### config.mk
export PLATFORM = ihp-sg13g2
export DESIGN_NAME = param_wave_gen
export DESIGN_NICKNAME = d
export VERILOG_FILES = /design/src/rtl/wavegen_pkg.sv /design/src/rtl/wave_shaper.sv /design/src/rtl/param_wave_gen.sv
export SDC_FILE = /design/constraint.sdc
export NUM_CORES = 1
export LEC_CHECK = 0
export BUFFER_PORTS_ARGS = -buffer_cell sg13g2_buf_2
export CAP_MARGIN = 15
export CELL_PAD_IN_SITES_DETAIL_PLACEMENT = 1
export CELL_PAD_IN_SITES_GLOBAL_PLACEMENT = 1
export CORE_MARGIN = 20
export CORE_UTILIZATION = 35
export DETAILED_ROUTE_END_ITERATION = 7
export PLACE_DENSITY = 0.75
export SYNTH_ARGS = -nofsm -noshare
export SYNTH_HDL_FRONTEND = slang
export SYNTH_SLANG_ARGS = --single-unit
### constraint.sdc
create_clock -name clk_star -period 2.2 [get_ports clk_star]
set_input_delay 0.44 -clock clk_star [delete_from_list [all_inputs] [get_ports clk_star]]
set_output_delay 0.44 -clock clk_star [all_outputs]
set_load 0.02 [all_outputs]
### src/rtl/wavegen_pkg.sv
// wavegen_pkg: shared types and reset defaults for param_wave_gen.
//   mode_e        : waveform selector (square / triangle / saw up / saw down)
//   default_step  : reset phase step, one LSB of the output phase per cycle
//   default_duty  : reset square threshold, 50 % duty
// The {mode, step, duty} config struct is declared inside param_wave_gen,
// because its field widths follow that module's WIDTH/ACC_W parameters.
package wavegen_pkg;

    typedef enum logic [1:0] {
        MODE_SQUARE   = 2'd0,
        MODE_TRIANGLE = 2'd1,
        MODE_SAW_UP   = 2'd2,
        MODE_SAW_DOWN = 2'd3
    } mode_e;

    function automatic int default_step(input int width, input int acc_w);
        return 1 << (acc_w - width);
    endfunction

    function automatic int default_duty(input int width);
        return 1 << (width - 1);
    endfunction

endpackage

### src/rtl/wave_shaper.sv
// wave_shaper: purely combinational phase-to-sample mapping.
//   phase  in  WIDTH : top WIDTH bits of the phase accumulator
//   mode   in  2     : waveform selector (mode_e)
//   duty   in  WIDTH : square threshold, output high while phase < duty
//   sample out WIDTH : resulting amplitude
module wave_shaper
    import wavegen_pkg::*;
#(
    parameter int WIDTH = 8
) (
    input  logic [WIDTH-1:0] phase,
    input  mode_e            mode,
    input  logic [WIDTH-1:0] duty,
    output logic [WIDTH-1:0] sample
);

    // Triangle: first half ramps 0,2,..,M-1; second half mirrors it by
    // bit inversion, giving M, M-2, .., 1.
    logic [WIDTH-1:0] tri_ramp;
    assign tri_ramp = {phase[WIDTH-2:0], 1'b0};

    always_comb begin
        sample = '0;
        case (mode)
            MODE_SQUARE:   sample = (phase < duty) ? '1 : '0;
            MODE_TRIANGLE: sample = phase[WIDTH-1] ? ~tri_ramp : tri_ramp;
            MODE_SAW_UP:   sample = phase;
            MODE_SAW_DOWN: sample = ~phase;
            default:       sample = '0;
        endcase
    end

endmodule

### src/rtl/param_wave_gen.sv
// param_wave_gen: phase-accumulator waveform generator with glitch-free
// reconfiguration.
//   clk_star    in  1     : clock, rising edge
//   reset       in  1     : asynchronous active-low reset
//   en          in  1     : advance enable; low holds acc and wave
//   cfg_valid   in  1     : configuration offer
//   cfg_ready   out 1     : no configuration pending
//   cfg_mode    in  2     : 0 square, 1 triangle, 2 saw up, 3 saw down
//   cfg_step    in  ACC_W : phase increment per enabled cycle
//   cfg_duty    in  WIDTH : square threshold
//   wave        out WIDTH : registered sample
//   wrap        out 1     : pulse on the first sample of a new period
//   active_mode out 2     : mode currently driving wave
//
// Config handshake: a transfer happens on a rising edge where cfg_valid and
// cfg_ready are both high; cfg_ready is simply !pend, so only one config can
// wait at a time and the source must hold its offer while cfg_ready is low.
// The waiting config becomes active only at a period boundary (carry), when
// the generator is stalled, or when the active step is zero (no boundary
// would ever come).
module param_wave_gen
    import wavegen_pkg::*;
#(
    parameter int WIDTH = 8,
    parameter int ACC_W = 16
) (
    input  logic             clk_star,
    input  logic             reset,
    input  logic             en,
    input  logic             cfg_valid,
    output logic             cfg_ready,
    input  logic [1:0]       cfg_mode,
    input  logic [ACC_W-1:0] cfg_step,
    input  logic [WIDTH-1:0] cfg_duty,
    output logic [WIDTH-1:0] wave,
    output logic             wrap,
    output logic [1:0]       active_mode
);

    typedef struct packed {
        mode_e            mode;
        logic [ACC_W-1:0] step;
        logic [WIDTH-1:0] duty;
    } cfg_t;

    localparam logic [ACC_W-1:0] DEF_STEP = ACC_W'(default_step(WIDTH, ACC_W));
    localparam logic [WIDTH-1:0] DEF_DUTY = WIDTH'(default_duty(WIDTH));
    localparam cfg_t DEF_CFG = '{mode: MODE_SQUARE, step: DEF_STEP, duty: DEF_DUTY};

    logic [ACC_W-1:0] acc;
    cfg_t             act_cfg;
    cfg_t             pend_cfg;
    logic             pend;

    logic [ACC_W:0]   sum;
    logic             carry;
    logic [ACC_W-1:0] acc_next;
    logic             apply;
    logic             accept;
    cfg_t             cfg_next;
    logic [WIDTH-1:0] shaped;

    assign sum      = {1'b0, acc} + {1'b0, act_cfg.step};
    assign carry    = en & sum[ACC_W];
    assign acc_next = en ? sum[ACC_W-1:0] : acc;

    // pend is registered, so a config accepted on a carry edge waits for
    // the next qualifying edge.
    assign apply    = pend & (~en | carry | (act_cfg.step == '0));
    assign accept   = cfg_valid & ~pend;
    assign cfg_next = apply ? pend_cfg : act_cfg;

    // The sample uses the post-edge config so the wrap sample already shows
    // a newly applied waveform.
    wave_shaper #(.WIDTH(WIDTH)) u_shaper (
        .phase  (acc_next[ACC_W-1 -: WIDTH]),
        .mode   (cfg_next.mode),
        .duty   (cfg_next.duty),
        .sample (shaped)
    );

    always_ff @(posedge clk_star or negedge reset) begin
        if (!reset) begin
            acc      <= '0;
            wave     <= '0;
            wrap     <= 1'b0;
            act_cfg  <= DEF_CFG;
            pend_cfg <= DEF_CFG;
            pend     <= 1'b0;
        end else begin
            acc     <= acc_next;
            wrap    <= carry;
            act_cfg <= cfg_next;
            // Stalled: wave holds unless a config lands on the held phase.
            if (en || apply) begin
                wave <= shaped;
            end
            if (apply) begin
                pend <= 1'b0;
            end else if (accept) begin
                pend_cfg <= '{mode: mode_e'(cfg_mode), step: cfg_step, duty: cfg_duty};
                pend     <= 1'b1;
            end
        end
    end

    assign cfg_ready   = ~pend;
    assign active_mode = act_cfg.mode;

endmodule

==> metrics.md, run 1 <==
| Metric | Value |
|---|---|
| Yosys warns | 1 |
| Clock slew at reported path FFs | 0.03 ns |
| Placement row count | 40 |
| Type of origin of the critical path | register |
| Crit path DAT | 2.50 ns |
| Category of cells accounting for the largest share of critical-path delay | simple AND/OR/NAND/NOR gates |
| Final period demand of the worst path | 2.339 ns |
| GRT Total Usage | 0.06733 |
| Max-cap viol count | 0 |
| Pin count of the biggest net entering global routing | 17 |
| Signed area change from the synthesized netlist to the final layout | 21.51% |
| Chip width | 193.9 um |
| Unrepaired setup endpoints after global routing | yes |
| Vias in the first global route | 4,307 |
| Vias per cell | 6.458 |
| Post-synthesis register bit count | 78 |
| Synthesized Nets | 522 |
| Placed wire-length estimate after detailed placement | 14,010 um |
| Share of the core filled with cells in the final layout | 0.4338 |
| Wire length of the first global-routing pass | 28,740 um |
| Most used standard cells in the synthesized netlist | sg13g2_dfrbpq_1, sg13g2_mux2_1, sg13g2_o21ai_1, sg13g2_nand2_1, sg13g2_nor2_1 |
| Critical path required time | 2.36 ns |
| Max Fclk | 427.4 MHz |
| Top cells by area in the synthesized netlist | sg13g2_dfrbpq_1, sg13g2_mux2_1, sg13g2_xnor2_1 |
| Via count of the routed design | 4,114 |
| Nature of the critical path endpoint | register |
| # setup viols final | 8 |
| Instance count of the mapped netlist | 492 |
| Number of max-fanout violations in the final report | 1 |
| Number of antenna-violating nets in the routed design | 0 |
| IO Count | 42 |
| Router iterations before antenna repair | 7 |
| Gp weighted congestion | 0.5048 |
| Final setup margin | -0.1395 ns |
| Destination of the critical timing path | wave[5] |
| Critical path launch point | act_cfg[12] |
| WP depth | 18 |
| Depth of the worst register-to-register path | 18 |
| Final Max Slew Viols | 0 |
| Share of cells above drive strength 1 | 0.1397 |
| Tap cells | 0 |
| Total detailed-routing wirelength | 18,260 um |
| Tightest Pin Transition | 0.4011 ns |
| Net total in the final layout | 667 |
| Number of inserted filler cells in the final layout | 1,620 |
| Starting utilization of the core area | 0.3570 |
| Clock tree root buffer cell | sg13g2_buf_8 |
| Crit Path Max Fanout | 8 |
| Gr ovfl total | 0 |
| Most frequently used flop master after synthesis | sg13g2_dfrbpq_1 |
| Final cycle utilization of the critical path | 1.063 |
| Die Outline Area | 37,600 um2 |
| Combined area of all synthesized cells | 8290 um2 |
| Number of buffers added by the clock tree synthesis step | 17 |
| Result of the run | complete, but fails checks |
| Clock sink total | 78 |
| Buffers and inverters on the worst path | 6 |
| Maximum buffer depth of the clock tree | 2 |
| Chip Height | 193.9 um |
| Mean area per synthesized cell | 16.85 um2 |
| Worst slack, placed | -0.1218 ns |
| Maximum level of the CTS H-tree | 4 |
| DRC violation total after the first TritonRoute iteration | 247 |
| Reg2reg end | wave[5] |
| Synth unique cells | 30 |
| Cell type of the slowest stage on the worst timing path | sg13g2_or4_1 |
| Headroom to the max-slew limit | 0.8400 |
| Clock latency reported for the late side of the worst-skew pair | 0.30 ns |
| Number of antenna violations at the first check in global routing | 0 |
| Non-filler instance count after layout | 637 |
| TritonCTS clock tree | built |
| Post-synthesis cell type with the largest combined area | sg13g2_dfrbpq_1 |
| Average detailed-routed wire length per instance | 28.66 um |
| Max incr delay on CP | 0.23 ns |
| Antenna fix cells | 0 |
| Hold Path Class | reg2reg |
| Setup Skew | 0.008103 ns |
| Top-area cell type share of the netlist area | 0.4609 |
| Input/output buffers | 41 |
| Fraction of the yosys area taken by sequential cells | 0.4609 |
| Drc violations | 0 |
| Critical path's most frequent cell | sg13g2_buf_2 |
| Aggregate negative setup slack | -1.064 ns |
| Most frequently used cell type in the post-synthesis netlist | sg13g2_dfrbpq_1 |
| FF-to-FF Start | act_cfg[12] |
| Cells traversed along the worst timing path | buf_2 -> or2_1 -> nand4_1 -> or4_1 -> buf_1 -> a221oi_1 -> buf_2 -> buf_1 -> buf_2 -> a21oi_1 -> nor2b_1 -> nand2_1 -> nand2b_1 -> and3_1 -> a221oi_1 -> o21ai_1 -> buf_4 -> o21ai_1 |
| Setup Crit Path Kind | reg2reg |
| Core region area | 23,220 um2 |
| Failing checks | max-fanout violations, negative setup slack |
| Final Hold Violating Endpoints | 0 |
| Placed instance count | 598 |
| Register-to-register path setup slack | -0.14 ns |
| Hold buffers post-CTS | 0 |
tightest hold or removal path, stage by stage, from the launching register on:
cell	delay [ns]
sg13g2_dfrbpq_1	0.18
sg13g2_nand2_1	0.04
sg13g2_o21ai_1	0.04
final cells by class:
| class | instances | area, um2 | share of cell area |
|---|---|---|---|
| timing repair buffer | 165 | 1344 | 0.1335 |
| inverter | 20 | 116.1 | 0.01153 |
| clock inverter | 2 | 10.89 | 0.001081 |
| clock buffer | 17 | 749.3 | 0.07439 |
| multi-input combinational | 355 | 4023 | 0.3993 |
| sequential | 78 | 3830 | 0.3802 |
repair_timing:
item,in CTS,in global routing
endpoints found under the setup margin,8,8
pin swaps,19,13
setup buffers,14,6
resized for setup,13,2
hold endpoints to repair,0,0
metrics by stage:
| stage | instance area [um2] | hold slack [ns] |
|---|---|---|
| 2_1_floorplan | 8290 | 0.2623 |
| 3_3_place_gp | 9108 | 0.2793 |
| 3_5_place_dp | 9108 | 0.2795 |
| 4_1_cts | 10010 | 0.2662 |
| 5_1_grt | 10070 | 0.2746 |
| 6_report | 10070 | 0.2856 |
state kept, by name (all words and copies together) (netlist names):
signal	flops
pend_cfg	26
active_mode	2
act_cfg	24
wave	8
pend	1
acc	16
wrap	1
layout by cell type, fill, tap and decap left out, types with 2 or more instances in the layout:
master / instances
sg13g2_xor2_1: 11
sg13g2_nand3_1: 13
sg13g2_nand2b_1: 7
sg13g2_or3_1: 2
sg13g2_a21oi_2: 2
sg13g2_dfrbpq_1: 73
sg13g2_inv_1: 20
sg13g2_and3_1: 7
sg13g2_nor3_1: 8
sg13g2_buf_4: 2
sg13g2_nor2b_1: 7
sg13g2_mux2_1: 43
sg13g2_a22oi_1: 7
sg13g2_dfrbpq_2: 5
sg13g2_buf_16: 16
sg13g2_nor2_1: 31
sg13g2_nand2_1: 37
sg13g2_buf_8: 3
sg13g2_nor4_1: 7
sg13g2_xnor2_1: 26
sg13g2_buf_2: 55
sg13g2_or4_1: 6
sg13g2_o21ai_1: 41
sg13g2_a21o_1: 17
sg13g2_a221oi_1: 22
sg13g2_and2_1: 15
sg13g2_or2_1: 12
sg13g2_buf_1: 106
sg13g2_nand4_1: 3
sg13g2_and4_1: 4
sg13g2_a21oi_1: 23
metal layers:
layer | routed length [um] | GRT usage | part of all wire
Metal2 | 9986 | 0.1714 | 0.55
Metal3 | 7830 | 0.1044 | 0.43
Metal4 | 438 | 0.0009605 | 0.024
Metal5 | 2 | 0 | 0.00011
how the worst min path moves through the flow:
stage,start,endpoint,slack [ns],cells past startpoint
final,pend_cfg[18],act_cfg[18],0.29,2
after global routing,cfg_duty[7],pend_cfg[7],0.27,2
after CTS,cfg_duty[7],pend_cfg[7],0.27,2
after detailed placement,pend_cfg[7],pend_cfg[7],0.28,2
after global placement,pend_cfg[7],pend_cfg[7],0.28,2
after floorplan,pend_cfg[18],act_cfg[18],0.26,2
logic make-up after synthesis:
group | synth area share
flip-flops | 0.4609
buffers and inverters | 0.05691
multiplexers | 0.09412
AO/OA/AOI/OAI | 0.1473
AND/OR/NAND/NOR | 0.1760
XOR/XNOR | 0.06479
Power of run 1 is left out: the tool's default activity adds up to more than one toggle a clock period on the data nets, which glitch-free logic cannot reach.
==> inputs of run 2 (changes only) <==
- PLACE_DENSITY: 0.75 -> 0.66
==> run 2 against run 1 <==
  * The run still ends with max-fanout violations, negative setup slack unresolved
  * Clock-buffer cell count did not move
  * Non-clock buffer count rose by 17
  * Sequential cell count is the same
==> metrics.md, run 2 (synthesized netlist as in run 1, its figures left out) <==
| Metric | Value |
|---|---|
| Result of the run | complete, but fails checks |
| Failing checks | max-fanout violations, negative setup slack |
| Average detailed-routed wire length per instance | 28.18 um |
| Clock slew at reported path FFs | 0.03 ns |
| Number of max-fanout violations in the final report | 1 |
| Headroom to the max-slew limit | 0.8575 |
| # setup viols final | 8 |
| Signed area change from the synthesized netlist to the final layout | 23.13% |
| Final setup margin | -0.06429 ns |
| Chip Height | 193.9 um |
| Final Hold Violating Endpoints | 0 |
| FF-to-FF Start | act_cfg[15] |
| Critical path required time | 2.38 ns |
| Antenna fix cells | 0 |
| Final period demand of the worst path | 2.264 ns |
| Placed instance count | 619 |
| Destination of the critical timing path | wave[0] |
| Maximum level of the CTS H-tree | 4 |
| Max FFs per register | 26 |
| WP depth | 15 |
| Tightest Pin Transition | 0.3573 ns |
| Depth of the worst register-to-register path | 15 |
| Hold path depth | 2 |
| Gr ovfl total | 0 |
| Register ranked first by flip-flop count | pend_cfg |
| Pin count of the biggest net entering global routing | 17 |
| Clock sink total | 78 |
| TritonCTS clock tree | built |
| Gp weighted congestion | 0.4995 |
| Chip width | 193.9 um |
| Largest registers ranked by flip-flop count | pend_cfg x26, act_cfg x24, acc x16 |
| Final cycle utilization of the critical path | 1.029 |
| Hold buffers post-CTS | 0 |
| Final Max Slew Viols | 0 |
| Multi-input logic area | 4026 um2 |
| Reg2reg end | wave[0] |
| Clock latency reported for the late side of the worst-skew pair | 0.30 ns |
| Max Fclk | 441.6 MHz |
| Number of antenna violations at the first check in global routing | 0 |
| Placed wire-length estimate after detailed placement | 14,510 um |
| Cell type of the slowest stage on the worst timing path | sg13g2_dfrbpq_1 |
| Wire length of the first global-routing pass | 29,030 um |
| Crit path DAT | 2.44 ns |
| Clock tree root buffer cell | sg13g2_buf_8 |
| Net total in the final layout | 684 |
| Most common cell after layout, fill and taps aside | sg13g2_buf_1 |
| IO Count | 42 |
| Hold Path Class | in2reg |
| Share of the core filled with cells in the final layout | 0.4395 |
| GRT Total Usage | 0.06791 |
| Nature of the critical path endpoint | register |
| Setup Crit Path Kind | reg2reg |
| Starting utilization of the core area | 0.3570 |
| Buffers and inverters on the worst path | 4 |
| Vias in the first global route | 4,467 |
| Category of cells accounting for the largest share of critical-path delay | compound AO/OA/AOI/OAI gates |
| Storage cell area | 3832 um2 |
| Number of inserted filler cells in the final layout | 1,619 |
| Share of cells above drive strength 1 | 0.1514 |
| Unrepaired setup endpoints after global routing | yes |
| Max incr delay on CP | 0.22 ns |
| Placement row count | 40 |
| Crit Path Max Fanout | 8 |
| Die Outline Area | 37,600 um2 |
| Type of origin of the critical path | register |
| Cells traversed along the worst timing path | buf_1 -> nor4_1 -> and2_1 -> a221oi_1 -> buf_2 -> a21o_1 -> buf_2 -> o21ai_1 -> nand2_2 -> a221oi_1 -> or4_1 -> a221oi_1 -> o21ai_1 -> buf_4 -> o21ai_1 |
| Number of antenna-violating nets in the routed design | 0 |
| DRC violation total after the first TritonRoute iteration | 132 |
| Input/output buffers | 41 |
| Max-cap viol count | 0 |
| Tap cells | 0 |
| Register-to-register path setup slack | -0.06 ns |
| Router iterations before antenna repair | 4 |
| Maximum buffer depth of the clock tree | 2 |
| Non-filler instance count after layout | 654 |
| Drc violations | 0 |
| Core region area | 23,220 um2 |
| Number of buffers added by the clock tree synthesis step | 17 |
| Setup Skew | 0.01268 ns |
| Most used cells in the layout excluding fill and tap cells | sg13g2_buf_1, sg13g2_dfrbpq_1, sg13g2_buf_2 |
| Via count of the routed design | 4,027 |
| Critical path launch point | act_cfg[15] |
| Total detailed-routing wirelength | 18,430 um |
| Vias per cell | 6.157 |
## run 2: changes by cell type in the layout (fill, tap and decap cells not counted), sizes merged
| cell | previous run | this run |
|---|---|---|
| buf | 182 | 199 |
## run 2: area by class of cell
class / instances / share of cell area
Multi-Input combinational cell: 355 / 0.3944
Inverter: 20 / 0.01138
Clock buffer: 17 / 0.07341
Clock inverter: 2 / 0.001066
Timing Repair Buffer: 182 / 0.1443
Sequential cell: 78 / 0.3754
## run 2: worst min-delay path by stage
stage,end,slack (ns),startpoint
final,pend_cfg[7],0.28,cfg_duty[7]
after global routing,pend_cfg[7],0.25,cfg_duty[7]
after CTS,pend_cfg[7],0.27,cfg_duty[7]
after detailed placement,pend_cfg[7],0.28,pend_cfg[7]
after global placement,pend_cfg[7],0.28,pend_cfg[7]
after floorplan,act_cfg[18],0.26,pend_cfg[18]
## run 2: what timing repair did
item | CTS | global route
setup buffers | 15 | 2
endpoints found under the setup margin | 8 | 8
pin swaps | 22 | 10
gates resized for setup | 15 | 5
## run 2: per-layer routing
layer / wire length, um / global-route usage / up-vias
Metal3: 8366 / 0.1114 / 25
Metal4: 135 / 0 / 0
Metal2: 9929 / 0.1660 / 1881
Metal5: 0 / 0 / -
Metal1: - / - / 2121
## run 2: through the flow
step                setup TNS, ns  area, um2  setup slack, ns  hold WS (ns)
finish                    -0.4174      10210         -0.06429        0.2835
global route               -1.269      10210          -0.1616        0.2537
CTS                      -0.07455      10180         -0.01937        0.2665
detailed placement        -0.7804       9270          -0.1086        0.2819
global placement          -0.3994       9270         -0.05125        0.2775
floorplan                       0       8290          0.09700        0.2623
Power of run 2 is left out for the same reason.
==> inputs of run 3 (changes only) <==
- ABC_AREA: unset -> 1
- GPL_TIMING_DRIVEN: unset -> 0
- PLACE_DENSITY: 0.66 -> 0.68
==> run 3 against run 2 <==
  * The run still ends with max-fanout violations, negative setup slack unresolved
  * Fmax is 16% lower
  * Synthesized area is 11% lower
  * Worst setup slack worse by 0.44 ns
  * Clock skew is 0.0027 ns lower
  * Final cell count is 0.15% higher
  * Sequential share of layout area is 0.96 points higher
  * Critical endpoint is now wave[1]
==> metrics.md, run 3 <==
| Metric | Value |
|---|---|
| IO Count | 42 |
| Crit Path Max Fanout | 8 |
| Vias in the first global route | 3,793 |
| Final period demand of the worst path | 2.701 ns |
| Placement row count | 37 |
| Number of inserted filler cells in the final layout | 1,402 |
| Max incr delay on CP | 0.19 ns |
| Maximum level of the CTS H-tree | 4 |
| Antenna fix cells | 0 |
| Number of max-fanout violations in the final report | 1 |
| Share of cells above drive strength 1 | 0.2473 |
| Clock sink total | 78 |
| Pin count of the biggest net entering global routing | 17 |
| Tap cells | 0 |
| Core region area | 20,210 um2 |
| Aggregate negative setup slack | -7.011 ns |
| Input/output buffers | 41 |
| Crit path DAT | 2.87 ns |
| Critical path required time | 2.37 ns |
| Number of antenna violations at the first check in global routing | 0 |
| Type of origin of the critical path | register |
| Worst slack, placed | -0.7962 ns |
| Final Hold Violating Endpoints | 0 |
| Starting utilization of the core area | 0.3633 |
| Final Max Slew Viols | 0 |
| Chip width | 184.8 um |
| Most used cells in the layout excluding fill and tap cells | sg13g2_buf_1, sg13g2_dfrbpq_1, sg13g2_nand2_1 |
| Critical path's most frequent cell | sg13g2_nand2_2 |
| Clock slew at reported path FFs | 0.03 ns |
| Most common cell after layout, fill and taps aside | sg13g2_buf_1 |
| Depth of the worst register-to-register path | 34 |
| Wire length of the first global-routing pass | 25,670 um |
| Most frequently used flop master after synthesis | sg13g2_dfrbpq_1 |
| Synth unique cells | 31 |
| Average detailed-routed wire length per instance | 27.03 um |
| Signed area change from the synthesized netlist to the final layout | 35.59% |
| Max Fclk | 370.3 MHz |
| Net total in the final layout | 673 |
| Failing checks | max-fanout violations, negative setup slack |
| Instance count of the mapped netlist | 477 |
| Register ranked first by flip-flop count | pend_cfg |
| Tightest Pin Transition | 0.2596 ns |
| GRT Total Usage | 0.06698 |
| Synthesized Nets | 507 |
| Max FFs per register | 26 |
| Placed wire-length estimate after detailed placement | 11,490 um |
| Hold buffers post-CTS | 0 |
| Unrepaired setup endpoints after global routing | yes |
| Most used standard cells in the synthesized netlist | sg13g2_dfrbpq_1, sg13g2_nand2_1, sg13g2_nor2_1, sg13g2_inv_1, sg13g2_a21oi_1 |
| Multi-input logic area | 3182 um2 |
| Result of the run | complete, but fails checks |
| Final cycle utilization of the critical path | 1.228 |
| Fraction of the yosys area taken by sequential cells | 0.5205 |
| Yosys warns | 1 |
| Router iterations before antenna repair | 4 |
| Headroom to the max-slew limit | 0.8965 |
| Max-cap viol count | 0 |
| Combined area of all synthesized cells | 7341 um2 |
| Vias per cell | 5.566 |
| Hold Path Class | in2reg |
| DRC violation total after the first TritonRoute iteration | 123 |
| Drc violations | 0 |
| Mean area per synthesized cell | 15.39 um2 |
| Setup Crit Path Kind | reg2reg |
| Clock latency reported for the late side of the worst-skew pair | 0.30 ns |
| Largest registers ranked by flip-flop count | pend_cfg x26, act_cfg x24, acc x16 |
| # setup viols final | 29 |
| Hold path depth | 2 |
| Gp weighted congestion | 0.5045 |
| Top cells by area in the synthesized netlist | sg13g2_dfrbpq_1, sg13g2_nand2_1, sg13g2_nor2_1 |
| Post-synthesis cell type with the largest combined area | sg13g2_dfrbpq_1 |
| Number of buffers added by the clock tree synthesis step | 17 |
| Maximum buffer depth of the clock tree | 2 |
| Post-synthesis register bit count | 78 |
| Nature of the critical path endpoint | register |
| Chip Height | 184.8 um |
| Top-area cell type share of the netlist area | 0.5205 |
| TritonCTS clock tree | built |
| Final setup margin | -0.5006 ns |
| Clock tree root buffer cell | sg13g2_buf_8 |
| Cell type of the slowest stage on the worst timing path | sg13g2_dfrbpq_2 |
| Storage cell area | 3832 um2 |
| Setup Skew | 0.01003 ns |
| Via count of the routed design | 3,646 |
| Die Outline Area | 34,160 um2 |
| Total detailed-routing wirelength | 17,710 um |
| Gr ovfl total | 0 |
| Most frequently used cell type in the post-synthesis netlist | sg13g2_dfrbpq_1 |
| Number of antenna-violating nets in the routed design | 0 |
## run 3: through the flow
step           utilization  hold slack [ns]  cells  instance area [um2]
2_1_floorplan            -           0.2658    477                 7354
5_1_grt             0.4926           0.2656    655                 9954
6_report            0.4926           0.2868    655                 9954
4_1_cts             0.4672           0.2708    638                 9440
3_3_place_gp        0.3823           0.2768    518                 7726
3_5_place_dp        0.3917           0.2806    544                 7914
## run 3: final cells by class
class | count | area share
Clock inverter | 2 | 0.001094
Sequential cell | 78 | 0.3850
Inverter | 51 | 0.03026
Buffer | 20 | 0.02917
Clock buffer | 29 | 0.08403
Multi-Input combinational cell | 327 | 0.3197
Timing Repair Buffer | 148 | 0.1507
## run 3: worst paths after layout
path	to	start	slack [ns]
min in group asynchronous	acc[9]	reset	0.51
setup reg to reg	wave[1]	act_cfg[8]	-0.50
hold / removal	pend_cfg[7]	cfg_duty[7]	0.29
hold reg to reg	pend_cfg[2]	pend_cfg[2]	0.29
setup / recovery	wave[1]	act_cfg[8]	-0.50
max in group asynchronous	act_cfg[18]	reset	0.83
## run 3: metal layers
| metal | track usage | vias to the layer above | wire length [um] |
|---|---|---|---|
| Metal1 | - | 1935 | - |
| Metal2 | 0.1724 | 1654 | 10220 |
| Metal3 | 0.1034 | 57 | 7184 |
| Metal4 | 0 | 0 | 302 |
| Metal5 | 0 | - | 0 |
## run 3: worst max-delay path, delay by kind of cell (launching register included)
family,cells,cell delay [ns]
and+or+nand+nor,24,1.47
buffers and inverters,6,0.53
AOI/OAI and AO/OA,4,0.40
DFF,1,0.19
## run 3: cells by family after synthesis
kind of cell	Yosys count	synth area share
buf+inv	72	0.06550
mux	11	0.02719
flops	78	0.5205
xor+xnor	23	0.04548
compound gates	88	0.1132
simple gates	205	0.2281
## run 3: repair_timing
action	4_1_cts	5_1_grt
gates resized for setup	39	54
pin swaps	12	24
hold endpoints to repair	0	0
cloned	0	0
setup endpoints to repair	34	38
setup buffers	64	50
Power of run 3 is left out for the same reason.
